File: config.mk
export PLATFORM = ihp-sg13g2
export DESIGN_NAME = bcd_to_bin_flat
export DESIGN_NICKNAME = d
export VERILOG_FILES = /design/src/rtl/bcd_to_bin_if.sv /design/src/rtl/bcd_to_bin.sv /design/src/flat_wrapper.sv
export SDC_FILE = /design/constraint.sdc
export NUM_CORES = 1
export LEC_CHECK = 0
export ABC_AREA = 1
export BUFFER_PORTS_ARGS = -buffer_cell sg13g2_buf_2
export CORE_ASPECT_RATIO = 1.5
export CORE_MARGIN = 20
export CORE_UTILIZATION = 45
export CTS_CLUSTER_SIZE = 5
export DETAILED_ROUTE_END_ITERATION = 8
export PLACE_DENSITY = 0.66
export SYNTH_ARGS = -nofsm -noshare
export SYNTH_HDL_FRONTEND = slang
export SYNTH_SLANG_ARGS = --single-unit
File: constraint.sdc
create_clock -name clk -period 3 [get_ports clk]
set_input_delay 0.9 -clock clk [delete_from_list [all_inputs] [get_ports clk]]
set_output_delay 0.9 -clock clk [all_outputs]
set_load 0.02 [all_outputs]
File: src/rtl/bcd_to_bin_if.sv
// Handshake/data bundle for the bcd_to_bin converter.
// master = requester (drives start/bcd_in), slave = converter.
interface bcd_to_bin_if #(
  parameter int DIGITS = 4,
  parameter int BIN_W  = 14
);
  logic                  start;
  logic [4*DIGITS-1:0]   bcd_in;
  logic [BIN_W-1:0]      bin_out;
  logic                  busy;
  logic                  done;
  logic                  err;

  modport master (
    output start, bcd_in,
    input  bin_out, busy, done, err
  );

  modport slave (
    input  start, bcd_in,
    output bin_out, busy, done, err
  );
endinterface

File: src/rtl/bcd_to_bin.sv
// bcd_to_bin: sequential packed-BCD to unsigned-binary converter using
// reverse double-dabble (shift right, then digits >= 8 are reduced by 3).
// One conversion in flight; start/busy/done handshake through bcd_to_bin_if.
// Optional feature macro: BCD_TO_BIN_ERR_CHECK_EN
//   defined   -> digits > 9 are rejected at start with err=1, bin_out=0
//   undefined -> no validity check, err tied low, every start shifts
module bcd_to_bin #(
  parameter int DIGITS = 4,
  parameter int BIN_W  = 14
) (
  input  logic         clk,
  input  logic         rst,
  bcd_to_bin_if.slave  bus
);

  localparam int BCD_W = 4 * DIGITS;
  localparam int CTR_W = (BIN_W > 1) ? $clog2(BIN_W) : 1;
  localparam logic [CTR_W-1:0] CTR_LAST = CTR_W'(BIN_W - 1);

  function automatic longint unsigned pow10(input int n);
    longint unsigned p;
    p = 1;
    for (int i = 0; i < n; i++) p = p * 10;
    return p;
  endfunction

  localparam longint unsigned MAX_DEC = pow10(DIGITS) - 1;

  // The result register must be able to hold the largest decimal value.
  generate
    if (BIN_W < 64 && ((64'd1 << BIN_W) <= MAX_DEC)) begin : g_width_check
      $error("bcd_to_bin: BIN_W too small for DIGITS");
    end
  endgenerate

  typedef enum logic [1:0] {
    ST_IDLE  = 2'd0,
    ST_SHIFT = 2'd1,
    ST_DONE  = 2'd2
  } state_t;

  state_t            state_reg, state_next;
  logic [BCD_W-1:0]  bcd_reg;
  logic [BIN_W-1:0]  bin_reg;
  logic [CTR_W-1:0]  ctr_reg;
  logic [BIN_W-1:0]  bin_out_reg;

  logic              load;
  logic              shift_en;
  logic              finish;
  logic              busy_c;
  logic              done_c;
  logic              input_ok;

  // One right shift of {bcd_reg, bin_reg}: a zero enters at the top and the
  // ones-digit LSB drops into the binary MSB.
  logic [BCD_W-1:0]  bcd_sh;
  logic [BIN_W-1:0]  bin_sh;
  logic [BCD_W-1:0]  bcd_fix;

  assign {bcd_sh, bin_sh} = {1'b0, bcd_reg, bin_reg[BIN_W-1:1]};

  // Per-digit correction after the shift; a digit >= 8 can only come from a
  // borrowed 10 (worth 8 after halving) so subtracting 3 never underflows.
  generate
    for (genvar gi = 0; gi < DIGITS; gi++) begin : g_digit_fix
      assign bcd_fix[4*gi +: 4] = (bcd_sh[4*gi +: 4] >= 4'd8)
                                  ? (bcd_sh[4*gi +: 4] - 4'd3)
                                  : bcd_sh[4*gi +: 4];
    end
  endgenerate

`ifdef BCD_TO_BIN_ERR_CHECK_EN
  logic [DIGITS-1:0] digit_bad;
  logic              err_reg;

  // Flag every incoming digit outside 0..9.
  generate
    for (genvar gi = 0; gi < DIGITS; gi++) begin : g_digit_chk
      assign digit_bad[gi] = (bus.bcd_in[4*gi +: 4] > 4'd9);
    end
  endgenerate

  assign input_ok = ~|digit_bad;

  // Error flag: set on a rejected start, cleared when a valid conversion ends.
  always_ff @(posedge clk) begin
    if (rst) begin
      err_reg <= 1'b0;
    end else if (load && !input_ok) begin
      err_reg <= 1'b1;
    end else if (finish) begin
      err_reg <= 1'b0;
    end
  end

  assign bus.err = err_reg;
`else
  assign input_ok = 1'b1;
  assign bus.err  = 1'b0;
`endif

  // State register.
  always_ff @(posedge clk) begin
    if (rst) begin
      state_reg <= ST_IDLE;
    end else begin
      state_reg <= state_next;
    end
  end

  // Next-state and handshake decode; DONE accepts a new start like IDLE.
  always_comb begin
    state_next = state_reg;
    load       = 1'b0;
    shift_en   = 1'b0;
    finish     = 1'b0;
    busy_c     = 1'b0;
    done_c     = 1'b0;
    case (state_reg)
      ST_IDLE: begin
        if (bus.start) begin
          load       = 1'b1;
          state_next = input_ok ? ST_SHIFT : ST_DONE;
        end
      end
      ST_SHIFT: begin
        busy_c   = 1'b1;
        shift_en = 1'b1;
        if (ctr_reg == CTR_LAST) begin
          finish     = 1'b1;
          state_next = ST_DONE;
        end
      end
      ST_DONE: begin
        done_c = 1'b1;
        if (bus.start) begin
          load       = 1'b1;
          state_next = input_ok ? ST_SHIFT : ST_DONE;
        end else begin
          state_next = ST_IDLE;
        end
      end
      default: state_next = ST_IDLE;
    endcase
  end

  // Working register, shift counter and held result.
  always_ff @(posedge clk) begin
    if (rst) begin
      bcd_reg     <= '0;
      bin_reg     <= '0;
      ctr_reg     <= '0;
      bin_out_reg <= '0;
    end else if (load) begin
      bcd_reg <= bus.bcd_in;
      bin_reg <= '0;
      ctr_reg <= '0;
      if (!input_ok) begin
        bin_out_reg <= '0;
      end
    end else if (shift_en) begin
      bcd_reg <= bcd_fix;
      bin_reg <= bin_sh;
      ctr_reg <= ctr_reg + 1'b1;
      if (finish) begin
        bin_out_reg <= bin_sh;
      end
    end
  end

  assign bus.bin_out = bin_out_reg;
  assign bus.busy    = busy_c;
  assign bus.done    = done_c;

endmodule

File: src/flat_wrapper.sv
// flat-port wrapper written by rule: the top's interface ports become plain ports
module bcd_to_bin_flat 
#(
  parameter int DIGITS = 4,
  parameter int BIN_W  = 14
)
  (clk, rst, bus_start, bus_bcd_in, bus_bin_out, bus_busy, bus_done, bus_err);
  bcd_to_bin_if #(.DIGITS(DIGITS), .BIN_W(BIN_W)) bus_i ();
  input  logic clk;
  input  logic rst;
  input wire logic [$bits(bus_i.start)-1:0] bus_start;
  input wire logic [$bits(bus_i.bcd_in)-1:0] bus_bcd_in;
  output wire logic [$bits(bus_i.bin_out)-1:0] bus_bin_out;
  output wire logic [$bits(bus_i.busy)-1:0] bus_busy;
  output wire logic [$bits(bus_i.done)-1:0] bus_done;
  output wire logic [$bits(bus_i.err)-1:0] bus_err;
  assign bus_i.start = bus_start;
  assign bus_i.bcd_in = bus_bcd_in;
  assign bus_bin_out = bus_i.bin_out;
  assign bus_busy = bus_i.busy;
  assign bus_done = bus_i.done;
  assign bus_err = bus_i.err;
  bcd_to_bin #(.DIGITS(DIGITS), .BIN_W(BIN_W)) u_core (.clk(clk), .rst(rst), .bus(bus_i));
endmodule
File: ihp-sg13g2_excerpts/config.mk
# Excerpt of ihp-sg13g2/config.mk
# A value set with ?= is a default, which the design's own settings replace.
export DONT_USE_CELLS += \
sg13g2_lgcp_1 \
sg13g2_sighold \
sg13g2_slgcp_1 \
sg13g2_dfrbp_2
export CORE_MARGIN ?= 17.5
export PLACE_DENSITY ?= 0.65
export MIN_ROUTING_LAYER    ?= Metal2
export MAX_ROUTING_LAYER    ?= Metal5
File: ihp-sg13g2_excerpts/tech.lef
# Excerpt of ihp-sg13g2/lef/sg13g2_tech.lef
LAYER Metal1
  TYPE ROUTING ;
  DIRECTION HORIZONTAL ;
  PITCH 0.42 ;
  WIDTH 0.16 ;
END Metal1
LAYER Metal2
  TYPE ROUTING ;
  DIRECTION VERTICAL ;
  PITCH 0.48 ;
  WIDTH 0.20 ;
END Metal2
LAYER Metal3
  TYPE ROUTING ;
  DIRECTION HORIZONTAL ;
  PITCH 0.42 ;
  WIDTH 0.20 ;
END Metal3
LAYER Metal4
  TYPE ROUTING ;
  DIRECTION VERTICAL ;
  PITCH 0.48 ;
  WIDTH 0.20 ;
END Metal4
LAYER Metal5
  TYPE ROUTING ;
  DIRECTION HORIZONTAL ;
  PITCH 0.42 ;
  WIDTH 0.20 ;
END Metal5
# Excerpt of ihp-sg13g2/lef/sg13g2_stdcell.lef
SITE CoreSite
  CLASS CORE ;
  SIZE 0.48 BY 3.78 ;
END CoreSite
File: ihp-sg13g2_excerpts/setRC.tcl
# Excerpt of ihp-sg13g2/setRC.tcl
# Resistance in kohm and capacitance in pF, per um of wire. Final timing uses extracted values instead.
set_layer_rc -layer Metal2 -resistance 2.53519E-03 -capacitance 1.69121E-04
set_layer_rc -layer Metal3 -resistance 1.54329E-03 -capacitance 1.82832E-04
set_layer_rc -layer Metal4 -resistance 6.31424E-04 -capacitance 1.66454E-04
set_layer_rc -layer Metal5 -resistance 6.84051E-04 -capacitance 8.57431E-05
set_wire_rc -signal -resistance 2.07259E-03 -capacitance 1.73072E-04
set_wire_rc -clock -resistance 2.48603E-03 -capacitance 1.44812E-04
File: ihp-sg13g2_excerpts/cells.lib
/* Excerpt of the cell library that the flow read, with its values unchanged. It holds, for a
   selection of cell families, the type with the most total area after synthesis (run 1). Some cells
   of the worst setup path after layout (run 1) are included. Some of that path's arcs have their
   delay table, with only the index points near the path's slews and loads. The other tables are
   samples, cut to their first index points. Other cells, attributes and tables are omitted. */
/* ihp-sg13g2/lib/sg13g2_stdcell_typ_1p20V_25C.lib */
library (sg13g2_stdcell_typ_1p20V_25C) {
  delay_model : table_lookup;
  capacitive_load_unit (1,pf);
  leakage_power_unit : "1pW";
  time_unit : "1ns";
  voltage_unit : "1V";
  nom_temperature : 25;
  nom_voltage : 1.2;
  operating_conditions (sg13g2_stdcell_typ_1p20V_25C) {
    process : 1;
    temperature : 25;
    voltage : 1.2;
  }
  power_lut_template (POWER_7x7ds1) {
    variable_1 : input_transition_time;
    variable_2 : total_output_net_capacitance;
  }
  lu_table_template (TIMING_DELAY_7x7ds1) {
    variable_1 : input_net_transition;
    variable_2 : total_output_net_capacitance;
  }
  power_lut_template (passive_POWER_7x1ds1) {
    variable_1 : input_transition_time;
  }
  cell (sg13g2_a21oi_1) {
    area : 9.072;
    cell_leakage_power : 114.477;
    pin (Y) {
      direction : "output";
      function : "!((A1*A2)+B1)";
    }
    pin (A1) {
      direction : "input";
      capacitance : 0.00301392;
      rise_capacitance : 0.00298592;
      fall_capacitance : 0.00304192;
    }
    pin (A2) {
      direction : "input";
      capacitance : 0.00304949;
      rise_capacitance : 0.00309582;
      fall_capacitance : 0.00300316;
    }
    pin (B1) {
      direction : "input";
      capacitance : 0.00287829;
      rise_capacitance : 0.0029488;
      fall_capacitance : 0.00280779;
    }
  }
  cell (sg13g2_buf_2) {
    area : 9.072;
    pin (X) {
      direction : "output";
      function : "A";
      timing () {
        related_pin : "A";
        timing_sense : positive_unate;
        timing_type : combinational;
        cell_rise (TIMING_DELAY_7x7ds1) {
          index_1 ("0.0186, 0.0966, 0.174");
          index_2 ("0.001, 0.0468");
          values ( \
            "0.0560683, 0.126202", \
            "0.0935084, 0.164723", \
            "0.117733, 0.190429" \
          );
        }
      }
    }
    pin (A) {
      direction : "input";
      capacitance : 0.00261926;
      rise_capacitance : 0.002663;
      fall_capacitance : 0.00257552;
    }
  }
  cell (sg13g2_dfrbpq_1) {
    area : 48.9888;
    cell_leakage_power : 510.516;
    pin (Q) {
      direction : "output";
      function : "IQ";
      timing () {
        related_pin : "CLK";
        timing_sense : non_unate;
        timing_type : rising_edge;
        cell_rise (TIMING_DELAY_7x7ds1) {
          index_1 ("0.0186, 0.0966");
          index_2 ("0.001, 0.0234");
          values ( \
            "0.156312, 0.221556", \
            "0.193883, 0.259702" \
          );
        }
      }
    }
    pin (CLK) {
      direction : "input";
      capacitance : 0.00276968;
      rise_capacitance : 0.00296935;
      fall_capacitance : 0.00253673;
      internal_power () {
        rise_power (passive_POWER_7x1ds1) {
          index_1 ("0.0186, 0.0966");
          values ( \
            "0.0110468, 0.0106605" \
          );
        }
      }
    }
    pin (D) {
      direction : "input";
      capacitance : 0.00141962;
      rise_capacitance : 0.00140953;
      fall_capacitance : 0.00142972;
    }
    pin (RESET_B) {
      direction : "input";
      capacitance : 0.00508666;
      rise_capacitance : 0.00509659;
      fall_capacitance : 0.00507838;
    }
    ff (IQ,IQN) {
      clear : "RESET_B'";
      clocked_on : "CLK";
      next_state : "D";
    }
  }
  cell (sg13g2_inv_1) {
    area : 5.4432;
    cell_leakage_power : 63.0032;
    pin (Y) {
      direction : "output";
      function : "!(A)";
      timing () {
        related_pin : "A";
        timing_sense : negative_unate;
        timing_type : combinational;
        cell_fall (TIMING_DELAY_7x7ds1) {
          index_1 ("0.0186, 0.0966, 0.174");
          index_2 ("0.001, 0.0234");
          values ( \
            "0.0198838, 0.0721482", \
            "0.0396842, 0.11785", \
            "0.0504068, 0.151895" \
          );
        }
      }
    }
    pin (A) {
      direction : "input";
      capacitance : 0.00286745;
      rise_capacitance : 0.0029192;
      fall_capacitance : 0.00281571;
    }
  }
  cell (sg13g2_nand2_1) {
    area : 7.2576;
    cell_leakage_power : 81.2456;
    pin (Y) {
      direction : "output";
      function : "!(A*B)";
      internal_power () {
        related_pin : "B";
        rise_power (POWER_7x7ds1) {
          index_1 ("0.0186, 0.0966, 0.174");
          index_2 ("0.001, 0.0234, 0.039");
          values ( \
            "0.00191815, 0.00206323, 0.00203896", \
            "0.00176814, 0.00192937, 0.00193448", \
            "0.00188254, 0.00186873, 0.00190522" \
          );
        }
      }
    }
    pin (A) {
      direction : "input";
      capacitance : 0.00288593;
      rise_capacitance : 0.00292764;
      fall_capacitance : 0.00284422;
    }
    pin (B) {
      direction : "input";
      capacitance : 0.00297812;
      rise_capacitance : 0.00309603;
      fall_capacitance : 0.0028602;
    }
  }
  cell (sg13g2_nor2_1) {
    area : 7.2576;
    pin (Y) {
      direction : "output";
      function : "!(A+B)";
      timing () {
        related_pin : "B";
        timing_sense : negative_unate;
        timing_type : combinational;
        cell_rise (TIMING_DELAY_7x7ds1) {
          index_1 ("0.0186, 0.0966");
          index_2 ("0.001, 0.0234");
          values ( \
            "0.0354437, 0.167884", \
            "0.0583183, 0.203188" \
          );
        }
      }
    }
    pin (A) {
      direction : "input";
      capacitance : 0.00304068;
      rise_capacitance : 0.00301218;
      fall_capacitance : 0.00306918;
    }
    pin (B) {
      direction : "input";
      capacitance : 0.00291906;
      rise_capacitance : 0.00299277;
      fall_capacitance : 0.00284534;
    }
  }
  cell (sg13g2_o21ai_1) {
    area : 9.072;
    cell_leakage_power : 126.64;
    pin (Y) {
      direction : "output";
      function : "!((A1+A2)*B1)";
    }
    pin (A1) {
      direction : "input";
      capacitance : 0.00337155;
      rise_capacitance : 0.00346418;
      fall_capacitance : 0.00327892;
    }
    pin (A2) {
      direction : "input";
      capacitance : 0.0033406;
      rise_capacitance : 0.00352754;
      fall_capacitance : 0.00315366;
    }
    pin (B1) {
      direction : "input";
      capacitance : 0.00320963;
      rise_capacitance : 0.00329962;
      fall_capacitance : 0.00311964;
    }
  }
}
# [Word level (Yosys, flattened, before mapping)]
# Cells that the tools add are included.
# Widths: inputs -> output; s select.
[op_classes] mux=19 eq_ne=5 bitwise=1 n_lt_le_gt_ge=4 n_addsub=5 reduce_logical=6
[ops] op="$mux 14" count=3
[ops] op="$mux 16" count=2
[ops] op="$mux 4" count=4
[ops] op="$ge 4x4->1 const B" count=3
[ops] op="$sub 4x2->4 const B" count=3
[ops] op="$mux 1" count=7
[ops] op="$pmux 2 s3" count=1
[ops] op="$add 4x1->4 const B" count=1
[ops] op="$eq 4x4->1 const B" count=1
[ops] op="$ge 3x4->1 const B" count=1
[ops] op="$mux 2" count=2
[ops] op="$reduce_or 2->1" count=2
[ops] op="$sub 3x2->4 const B" count=1
[ops] op="$reduce_and 3->1" count=1
[ops] op="$eq 2x1->1 const B" count=1
[ops] op="$eq 2x2->1 const B" count=1
[ops] op="$logic_not 2->1" count=1
[ops] op="$ne 2x1->1 const B" count=1
[ops] op="$ne 2x2->1 const B" count=1
[ops] op="$reduce_and 2->1" count=1
[ops] op="$reduce_bool 2->1" count=1
[ops] op="$not 1->1" count=1
[totals] out_inout_bits=17 ff_bits=50

# [Longest topological paths before layout]
# Gate-level depths: netlist (run 1).
[logic_depth] word_depth=6 ltp_mapped=8 mapped_depth_nobuf=7

# [Least setup slack after synthesis (run 1)]
# OpenSTA, ideal clock, no wires.
[synth_timing] kind="register -> output" from="reg u_core.state_reg[0]" to="out bus_busy" arrival_ns=0.666 path_slack_ns=1.434 path_stages_with_launch=6 path_cell_list="dfrbpq_1 -> inv_1 -> nor2_1 -> buf_4 -> buf_2 -> buf_2"
[synth_between] elab_chain_cells=2
[synth_lines] element="start: declaration" line_no="bcd_to_bin.sv:42" text="state_t state_reg, state_next;"
[synth_lines] element="start signal: assignment" line_no="bcd_to_bin.sv:108" text="state_reg <= state_next;"
[synth_lines] element="$eq 2x1->1" line_no="bcd_to_bin.sv:120" text="case (state_reg)"
[synth_lines] element="$mux 1" line_no="bcd_to_bin.sv:120"
[synth_lines] element="end: declaration" line_no="flat_wrapper.sv:14" text="output wire logic [$bits(bus_i.busy)-1:0] bus_busy;"
# Every way passes these cells.

# [Worst setup path after layout (run 1)]
# Same ends and word-level chain as after synthesis.

# [Use of the excerpt's cells after synthesis (run 1)]
[synth_cells_by_type] cell="dfrbpq_1" count=49 total_area_um2=2400.5
[synth_cells_by_type] cell="nand2_1" count=55 total_area_um2=399.2
[synth_cells_by_type] cell="o21ai_1" count=30 total_area_um2=272.2
[synth_cells_by_type] cell="a21oi_1" count=29 total_area_um2=263.1
[synth_cells_by_type] cell="inv_1" count=26 total_area_um2=141.5
[synth_cells_by_type] cell="nor2_1" count=11 total_area_um2=79.8
[synth_cells_by_type] cell="buf_2" count=4 total_area_um2=36.3
[synth_cells_by_type] cell="types not in the excerpt (21)" count=85 total_area_um2=905.2
[synth_cells_by_type] cell="all cells" count=289 total_area_um2=4497.7

# [Slew, load and delay along the final worst setup path (run 1)]
# With extracted wires. A load is pins plus wire; the timer also models wire resistance, so a delay can differ from the table's value at that load.
[layout_launch] kind="register -> output" launch_clock_arrival_ns=0.2290
[layout_path_arcs] cell="dfrbpq_1" arc="CLK to Q" edges="rise to rise" input_wire_delay_ns=0.0000 in_slew_ns=0.0481 fanout=2 output_load_pF=0.0094 cell_delay_ns=0.1949
[layout_path_arcs] cell="inv_1" arc="A to Y" edges="rise to fall" input_wire_delay_ns=0.0001 in_slew_ns=0.0477 fanout=2 output_load_pF=0.0099 cell_delay_ns=0.0518
[layout_path_arcs] cell="nor2_1" arc="B to Y" edges="fall to rise" input_wire_delay_ns=0.0001 in_slew_ns=0.0409 fanout=2 output_load_pF=0.0169 cell_delay_ns=0.1386
[layout_path_arcs] cell="buf_2" arc="A to X" edges="rise to rise" input_wire_delay_ns=0.0004 in_slew_ns=0.1548 fanout=1 output_load_pF=0.0226 cell_delay_ns=0.1457
[layout_capture] arrival_ns=0.7610 required_ns=2.1000 path_slack_ns=1.3390

==> metrics.md, run 1 <==
| Metric | Value |
|---|---|
| # clock sinks | 49 |
| Total grt overflow | 0 |
| Area growth syn-to-layout | 17.2% |
| Worst path arrival time | 0.76 ns |
| DIE HEIGHT | 162 um |
| Setup TNS | 0 ns |
| # H-tree levels | 3 |
| Outcome | complete, no violations |
| Fin. Hold Viols | 0 |
| Routability cong. | 0.469 |
| Initial antenna violation count | 0 |
| Relative slew slack | 91.7% |
| Yosys warns | 1 |
| Max-fanout violation count | 0 |
| Tapcells | 0 |
| RSZ-0062 raised after global routing | false |
| Yosys reg bits | 49 |
| Vias in the first global route | 2059 |
| Final WL | 8030 um |
| Routed wire per std cell | 20.5 um |
| Crit path max fanout | 2 |
| Initial Utilization | 47.3% |
| Final setup fails | 0 |
| Cell variety after synth | 28 |
| Detailed placement HPWL | 6480 um |
| CTS resizes | 0 |
| Max reg flops | 16 |
| Top cell type's share of synthesized area | 53.4% |
| Post-synthesis sequential area ratio | 53.4% |
| Skew final | 0.00798 ns |
| Hold WS | 0.305 ns |
| Fin nets | 406 |
| Worst hold path class | reg -> reg |
| Root buffer cell | buf_4 |
| # Max-Cap Violations | 0 |
| # rows | 31 |
| Die W | 122 um |
| Worst skew pair latency | 0.24 ns |
| F_max | 602 MHz |
| Tcrit/Tclk final | 55.4% |
| # IOs | 36 |
| Vias | 2059 |
| Mapped Area | 0.00450 mm^2 |
| DRC viols | 0 |
| Synth area leaders | dfrbpq_1 53%, nand2_1 8.9%, o21ai_1 6.1% |
| First-pass GRT wire length | 13000 um |
| CP endpoint kind | output port |
| Number of fill cells | 573 |
| Worst VDD drop | 2760 uV |
| Syn Area/Cell | 15.6 um^2 |
| ANT nets after route | 0 |
| DIE AREA | 0.0198 mm^2 |
| TritonCTS Buffers | 9 |
| Min cycle time layout | 1.66 ns |
| Initial DRC count | 156 |
| Synthesized instance count | 289 |
| Port bufs | 34 |
| CP Data Required Time | 2.10 ns |
| CP Launch Type | flop |
| Fin. max-slew vios | 0 |
| CORE AREA | 0.00951 mm^2 |
| Setup bufs post-CTS | 0 |
| Vias per inst | 5.25 |
| Clock tree buffer depth | 2 |
| DRT Pass-1 Iters | 5 |
| Pwr Density | 248 mW/mm^2 |
| Slew @ Worst Pin | 0.208 ns |
| Leakage | 0.276 uW |
| GR Util All Layers | 5.97% |
| Clk slew on worst S/H paths | 0.05 ns |
| CTS tree | built |
| Largest area contributor in the netlist | dfrbpq_1 |
| Ant diodes | 0 |
| CP Class | reg -> out |
| Largest net degree at the start of global routing | 9 |
| Layout cell share with drive strength beyond 1 | 13.0% |
| CTS hold repair buffers | 0 |
## power by group
| group | internal (uW) | switching (uW) | total (uW) |
|---|---|---|---|
| clock | 118 | 149 | 267 |
| sequential | 918 | 18.4 | 937 |
| combinational | 36.5 | 67.5 | 104 |
| total | 1070 | 235 | 1310 |
## worst max-delay path, cell delays in order (launching register included)
cell and delay, ns:
dfrbpq_1 0.19, inv_1 0.05, nor2_1 0.14, buf_2 0.15
## Yosys cell counts (all sizes together)
master / n
nand3b: 3
nand2b: 2
nand4: 13
tiehi: 1
dfrbpq: 49
buf: 18
a21oi: 29
nor4: 2
nand3: 14
and3: 1
nor2b: 14
nor3: 4
a21o: 3
nand2: 57
tielo: 1
a221oi: 2
inv: 30
o21ai: 30
nor2: 12
a22oi: 4
## cells by family (layout without fill, tap and decap cells)
kind of cell    Yosys count  in the layout  share of synthesized area, %
simple gates            122            122                          23.2
compound gates           68             68                          14.4
flops                    49             49                          53.4
buf+inv                  48            103                          8.71
other cells               2             50                         0.323
## path summary, 6_finish.rpt
| kind | slack (ns) | startpoint | depth (start not counted) | end |
|---|---|---|---|---|
| worst max-delay path | 1.34 | u_core.state_reg[0] | 3 | bus_busy |
| worst min-delay path | 0.30 | u_core.bus.bin_out[0] | 2 | u_core.bus.bin_out[0] |
| worst max register to register | 1.53 | u_core.state_reg[0] | 8 | u_core.bus.bin_out[5] |
| worst min register to register | 0.30 | u_core.bus.bin_out[0] | 2 | u_core.bus.bin_out[0] |
## through the flow
stage | std cells | instance area (um^2) | power, uW | worst slack (ns) | util (%)
2_1_floorplan | 337 | 4850 | 1020 | 1.43 | -
3_3_place_gp | 376 | 5100 | 1050 | 1.22 | 53.7
3_5_place_dp | 376 | 5100 | 1050 | 1.15 | 53.7
4_1_cts | 392 | 5270 | 1320 | 1.30 | 55.5
5_1_grt | 392 | 5270 | 1360 | 1.26 | 55.5
6_report | 392 | 5270 | 1310 | 1.34 | 55.5
## layout make-up
class | instances | area, um^2 | area share [%]
Sequential cell | 49 | 2400 | 45.5
Multi-Input combinational cell | 190 | 1690 | 32.1
Timing Repair Buffer | 57 | 475 | 9.02
Tie cell | 50 | 363 | 6.88
Inverter | 30 | 174 | 3.30
Clock buffer | 9 | 131 | 2.48
Clock inverter | 7 | 38.1 | 0.723
## per-layer routing
layer   part of all wire (%)  global-route usage [%]  wire (um)  up-vias
Metal4                   1.2                       0         96        2
Metal5                 0.062                       0          5        -
Metal3                    37                    7.98       2940       35
Metal2                    62                    16.9       4990      865
Metal1                     -                       -          -     1157
## cells in the final DEF, fill, tap and decap left out, types with 14 or more instances in the layout
| cell | Yosys | layout |
|---|---|---|
| nand2_1 | 55 | 55 |
| dfrbpq_1 | 49 | 49 |
| tiehi | 1 | 49 |
| buf_2 | 4 | 34 |
| inv_1 | 26 | 33 |
| o21ai_1 | 30 | 30 |
| a21oi_1 | 29 | 29 |
| buf_1 | 8 | 23 |
| nor2b_1 | 14 | 14 |
| nand3_1 | 14 | 14 |
Power figures use the tool's default switching activity.
==> run 2: changes to the inputs <==
- ABC_AREA: 1 -> 0
- clock period: 3 -> 1.7 ns (I/O delays scaled with it)
==> run 2 against run 1 <==
Critical path depth did not move. Sequential share of layout area rose by 0.65 points. Register-to-register slack got worse by 0.96 ns. Clock power rose by 76%. Worst setup slack got worse by 0.98 ns. First-iteration DRC count fell by 27%. Die area fell by 1.7%. Non-clock buffer count rose by 2. Global-route usage rose by 0.10 points. Worst hold slack improved by 0.0045 ns. Critical path type unchanged. Critical endpoint is now bus_done. Largest power group unchanged. Highest routed layer is now Metal4.
==> metrics.md, run 2 <==
| Metric | Value |
|---|---|
| Internal | 1870 uW |
| Vias in the first global route | 2011 |
| Clock tree buffer depth | 2 |
| Hold Crit Depth | 2 |
| Die W | 121 um |
| Commonest cells in the netlist | 56 x nand2_1, 49 x dfrbpq_1, 41 x a21oi_1, 41 x o21ai_1, 19 x nor2_1 |
| Max reg flops | 16 |
| Max-fanout violation count | 0 |
| Worst skew pair latency | 0.24 ns |
| Port bufs | 34 |
| TritonCTS Buffers | 9 |
| Count leader, synth | nand2_1 |
| ANT nets after route | 0 |
| Setup TNS | 0 ns |
| Total grt overflow | 0 |
| Yosys reg bits | 49 |
| Final WL | 8150 um |
| Fin. Hold Viols | 0 |
| Prevailing post-synth register cell | dfrbpq_1 |
| # rows | 31 |
| Clock network power share | 20.8% |
| Top cell type's share of synthesized area | 54.7% |
| Worst hold path class | reg -> reg |
| CTS tree | built |
| R2r endpoint | u_core.bcd_reg[4] |
| Setup slack, reg-to-reg | 0.57 ns |
| Area growth syn-to-layout | 18.4% |
| Leakage | 0.280 uW |
| Ant diodes | 0 |
| CP Class | reg -> out |
| Skew final | 0.00638 ns |
| Clk slew on worst S/H paths | 0.05 ns |
| Worst VDD drop | 6400 uV |
| Worst path arrival time | 0.83 ns |
| Largest area contributor in the netlist | dfrbpq_1 |
| Commonest non-fill, non-tap cell in the layout | nand2_1 |
| Crit path max fanout | 7 |
| # clock sinks | 49 |
| DP Area | 0.00503 mm^2 |
| Hold Path End | u_core.bin_reg[1] |
| Layout cell share with drive strength beyond 1 | 12.5% |
| Relative slew slack | 91.5% |
| Vias | 2027 |
| Worst reg-to-reg path cell count | 5 |
| Routed wire per std cell | 21.7 um |
| Non-filler instance count after layout | 376 |
| Flop pwr share | 71.8% |
| DRT Pass-1 Iters | 4 |
| Syn Area/Cell | 16.1 um^2 |
| Synthesized instance count | 273 |
| Post-synthesis sequential area ratio | 54.7% |
| CP endpoint kind | output port |
| Yosys warns | 1 |
| Initial DRC count | 114 |
| Fin. max-slew vios | 0 |
| Setup bufs post-CTS | 0 |
| Commonest cells after routing, fill and taps aside | 56 x nand2_1, 49 x dfrbpq_1, 49 x tiehi |
| Min cycle time layout | 1.34 ns |
| DIE AREA | 0.0194 mm^2 |
| Tcrit/Tclk final | 78.9% |
| Dpl cells | 360 |
| Routability cong. | 0.470 |
| Tapcells | 0 |
| Synth area leaders | dfrbpq_1 55%, nand2_1 9.3%, a21oi_1 8.5% |
| Core Util, Final | 55.3% |
| RSZ-0062 raised after global routing | false |
| Sw frac | 17.3% |
| CP Data Required Time | 1.19 ns |
| Pre-CTS setup slack | 0.393 ns |
| Outcome | complete, no violations |
| DRC viols | 0 |
| Slew @ Worst Pin | 0.213 ns |
| Detailed placement HPWL | 6420 um |
| F_max | 745 MHz |
| Hold Startpoint | u_core.bin_reg[1] |
| CTS hold repair buffers | 0 |
| CORE AREA | 0.00939 mm^2 |
| Pwr Density | 436 mW/mm^2 |
| Initial antenna violation count | 0 |
| Fin nets | 390 |
| Final Worst Setup Slack | 0.358 ns |
| Cell variety after synth | 27 |
| First-pass GRT wire length | 12900 um |
| Sw Pwr | 393 uW |
| Initial Utilization | 46.7% |
| GR Util All Layers | 6.07% |
| Root buffer cell | buf_4 |
| Combinational share of power | 7.4% |
| # Max-Cap Violations | 0 |
| CTS resizes | 0 |
| DIE HEIGHT | 161 um |
| Mapped Area | 0.00439 mm^2 |
| CP Launch Type | flop |
| Final setup fails | 0 |
| Critical R2R Launch | u_core.state_reg[0] |
| Largest net degree at the start of global routing | 9 |
| # IOs | 36 |
| Vias per inst | 5.39 |
| # H-tree levels | 3 |
| Post-route cell area | 0.00520 mm^2 |
-- run 2: worst max-delay path: stages, from the launching register on --
cell and delay (ns):
dfrbpq_1 0.20, buf_1 0.16, nor2b_1 0.13, buf_2 0.11
-- run 2: power by group through the flow --
| stage | combinational (uW) | clock (uW) | sequential (uW) |
|---|---|---|---|
| after floorplan | 124 | 0 | 1640 |
| after global placement | 161 | 0 | 1650 |
| after detailed placement | 164 | 0 | 1650 |
| after CTS | 165 | 489 | 1630 |
| after global routing | 187 | 531 | 1630 |
| final | 167 | 471 | 1630 |
-- run 2: worst max path at each step --
stage | from | endpoint | slack, ns | cells past startpoint
after floorplan | u_core.state_reg[0] | bus_busy | 0.62 | 5
after global placement | bus_start | u_core.bcd_reg[1] | 0.43 | 5
after detailed placement | bus_start | u_core.bcd_reg[4] | 0.39 | 5
after CTS | u_core.state_reg[1] | bus_done | 0.35 | 3
after global routing | u_core.state_reg[1] | bus_done | 0.28 | 3
final | u_core.state_reg[1] | bus_done | 0.36 | 3
-- run 2: through the flow --
step	hold slack [ns]	power (uW)
detailed placement	0.298	1810
finish	0.309	2270
CTS	0.311	2280
global route	0.330	2350
floorplan	0.273	1760
global placement	0.289	1810
-- run 2: cell families after synthesis --
family	Yosys count	share of synthesized area (%)
simple gates	103	18.7
compound gates	82	16.9
flops	49	54.7
buf+inv	26	5.33
xor+xnor	7	2.32
mux	4	1.65
other cells	2	0.331
-- run 2: layout make-up --
cell class                      count  area [um^2]
Clock inverter                      7         38.1
Tie cell                           50          363
Timing Repair Buffer               59          492
Clock buffer                        9          131
Sequential cell                    49         2400
Multi-Input combinational cell    196         1740
Inverter                            6         34.5
Fill cell                         538         4190
-- run 2: per-layer routing --
| layer | up-vias | wire length, um | track usage (%) |
|---|---|---|---|
| Metal5 | - | 0 | 0 |
| Metal4 | 0 | 133 | 0 |
| Metal2 | 905 | 4940 | 17.0 |
| Metal3 | 23 | 3070 | 8.26 |
| Metal1 | 1099 | - | - |
==> run 3: changes to the inputs <==
- ABC_AREA: 0 -> 1
- PLACE_DENSITY: 0.66 -> 0.69
- clock period: 1.7 -> 1.2 ns (I/O delays scaled with it)
==> run 3 against run 2 <==
Design area grew 5.0%. Sequential cell count is the same. Combinational power grew 79%. Sequential power grew 44%. Final cell count grew 8.8%. Register-to-register slack lost 0.48 ns. Power grew 46%. Non-clock buffer count grew 15. Sequential share of layout area shrank 2.2 points.
==> metrics.md, run 3 (synthesis results as in run 1) <==
| Metric | Value |
|---|---|
| Outcome | complete, no violations |
| Worst path arrival time | 0.76 ns |
| # Max-Cap Violations | 0 |
| Setup slack, reg-to-reg | 0.09 ns |
| Layout cell share with drive strength beyond 1 | 14.7% |
| Internal | 2710 uW |
| Crit path max-delay family | buffers and inverters |
| Sw frac | 18.1% |
| CORE AREA | 0.00951 mm^2 |
| Root buffer cell | buf_4 |
| DRT Pass-1 Iters | 4 |
| CTS tree | built |
| Post-route cell area | 0.00546 mm^2 |
| TritonCTS Buffers | 9 |
| Crit-path cells | inv_2, nor2_2, buf_8, buf_2 |
| Clk slew on worst S/H paths | 0.05 ns |
| Slowest-stage cell, CP | dfrbpq_1 |
| CP Data Required Time | 0.84 ns |
| Routed wl Metal4 | 238 um |
| Detailed placement HPWL | 6280 um |
| Die W | 122 um |
| RSZ-0062 raised after global routing | false |
| WP buf/inv | 3 |
| Vias | 2147 |
| # clock sinks | 49 |
| Tcrit/Tclk final | 93.7% |
| Commonest cells after routing, fill and taps aside | 55 x nand2_1, 49 x dfrbpq_1, 49 x tiehi |
| WL Metal2 | 4720 um |
| Routed wire per std cell | 19.7 um |
| # H-tree levels | 3 |
| F_max | 890 MHz |
| Worst VDD drop | 3470 uV |
| Final setup fails | 0 |
| Routed wl Metal3 | 3090 um |
| Relative slew slack | 92.8% |
| Min cycle time layout | 1.12 ns |
| DIE HEIGHT | 162 um |
| Worst skew pair latency | 0.23 ns |
| Ant diodes | 0 |
| Skew final | 0.00404 ns |
| CP Class | reg -> out |
| CP Launch Type | flop |
| First-pass GRT wire length | 12800 um |
| Final WL | 8060 um |
| Setup crit start | u_core.state_reg[0] |
| Instance count on the critical path | 4 |
| Routability cong. | 0.472 |
| Setup TNS | 0 ns |
| Sw Pwr | 597 uW |
| CP endpoint kind | output port |
| Area growth syn-to-layout | 21.3% |
| Total grt overflow | 0 |
| Max-fanout violation count | 0 |
| Crit path max fanout | 4 |
| Fin nets | 423 |
| Initial DRC count | 153 |
| # rows | 31 |
| Tapcells | 0 |
| R2r endpoint | u_core.bcd_reg[12] |
| Initial Utilization | 47.3% |
| DP Area | 0.00523 mm^2 |
| # IOs | 36 |
| ANT nets after route | 0 |
| GR Util All Layers | 5.92% |
| Clock tree buffer depth | 2 |
| Combinational share of power | 9.0% |
| Largest net degree at the start of global routing | 9 |
| Worst hold path class | reg -> reg |
| Initial antenna violation count | 0 |
| Max reg flops | 16 |
| Slew @ Worst Pin | 0.180 ns |
| Worst reg-to-reg path cell count | 8 |
| Leakage | 0.274 uW |
| Max incr delay on CP | 0.20 ns |
| Commonest non-fill, non-tap cell in the layout | nand2_1 |
| DRC viols | 0 |
| Pwr Density | 606 mW/mm^2 |
| Fin. max-slew vios | 0 |
| Critical R2R Launch | u_core.state_reg[0] |
| Vias in the first global route | 2080 |
| Port bufs | 34 |
| DIE AREA | 0.0198 mm^2 |
| Clock network power share | 20.2% |
| Crit path to | bus_busy |
| Vias per inst | 5.25 |
| Flop pwr share | 70.8% |
| Fin. Hold Viols | 0 |
==> run 3: cell count changes in the layout (fill, tap and decap cells not counted), sizes merged, moves of 8 or more <==
cell   previous run  this run
nand4             1        13
nor2b             2        14
inv              13        37
o21ai            41        30
a21oi            41        29
nand3             1        14
buf              68        83
nor2             20        12
==> run 3: worst min-delay path by stage <==
stage | to | cells past startpoint | from | slack [ns]
after floorplan | u_core.bus.bin_out[12] | 2 | u_core.bin_reg[13] | 0.27
after global placement | u_core.bus.bin_out[0] | 2 | u_core.bus.bin_out[0] | 0.28
after detailed placement | u_core.bus.bin_out[1] | 2 | u_core.bin_reg[2] | 0.28
after CTS | u_core.bcd_reg[6] | 2 | rst | 0.29
after global routing | u_core.bcd_reg[6] | 2 | rst | 0.29
final | u_core.bus.bin_out[0] | 2 | u_core.bus.bin_out[0] | 0.29
==> run 3: stage by stage <==
stage | power, uW | hold slack [ns] | utilization [%] | instances | worst slack (ns)
3_5_place_dp | 2650 | 0.282 | 55.0 | 388 | 0.0887
3_3_place_gp | 2650 | 0.283 | 55.0 | 388 | 0.108
5_1_grt | 3440 | 0.291 | 57.4 | 409 | 0.00373
6_report | 3310 | 0.293 | 57.4 | 409 | 0.0761
4_1_cts | 3330 | 0.293 | 57.1 | 405 | 0.0250
2_1_floorplan | 2560 | 0.271 | - | 337 | 0.174
==> run 3: cell type report <==
class                           instances  area, um^2
Tie cell                               50         363
Fill cell                             546        4050
Multi-Input combinational cell        190        1690
Inverter                               30         176
Sequential cell                        49        2400
Timing Repair Buffer                   74         655
Clock buffer                            9         131
Clock inverter                          7        38.1
==> run 3: power by group through the flow <==
stage | logic (uW) | registers (uW) | clock network, uW
5_1_grt | 335 | 2340 | 759
4_1_cts | 290 | 2340 | 698
2_1_floorplan | 202 | 2360 | 0
3_5_place_dp | 282 | 2370 | 0
6_report | 299 | 2340 | 667
3_3_place_gp | 276 | 2370 | 0
==> run 3: metal layers <==
metal	GRT usage, %	share of wire [%]
Metal5	0	0.087
Metal4	0	3.0
Metal3	8.13	38
Metal2	16.4	59
==> run 3: repair_timing <==
item | in CTS | in global routing
setup buffers | 1 | 4
resized for setup | 3 | 2
hold buffers | 0 | 0
pin swaps | 1 | 1
setup endpoints to repair | 1 | 13
==> run 3: worst register-to-register path, stage by stage (launching register included) <==
cell      delay, ns
dfrbpq_1       0.20
inv_2          0.05
nor2_2         0.09
buf_2          0.11
buf_1          0.10
nor2_1         0.07
buf_1          0.11
buf_8          0.10
a221oi_1       0.13
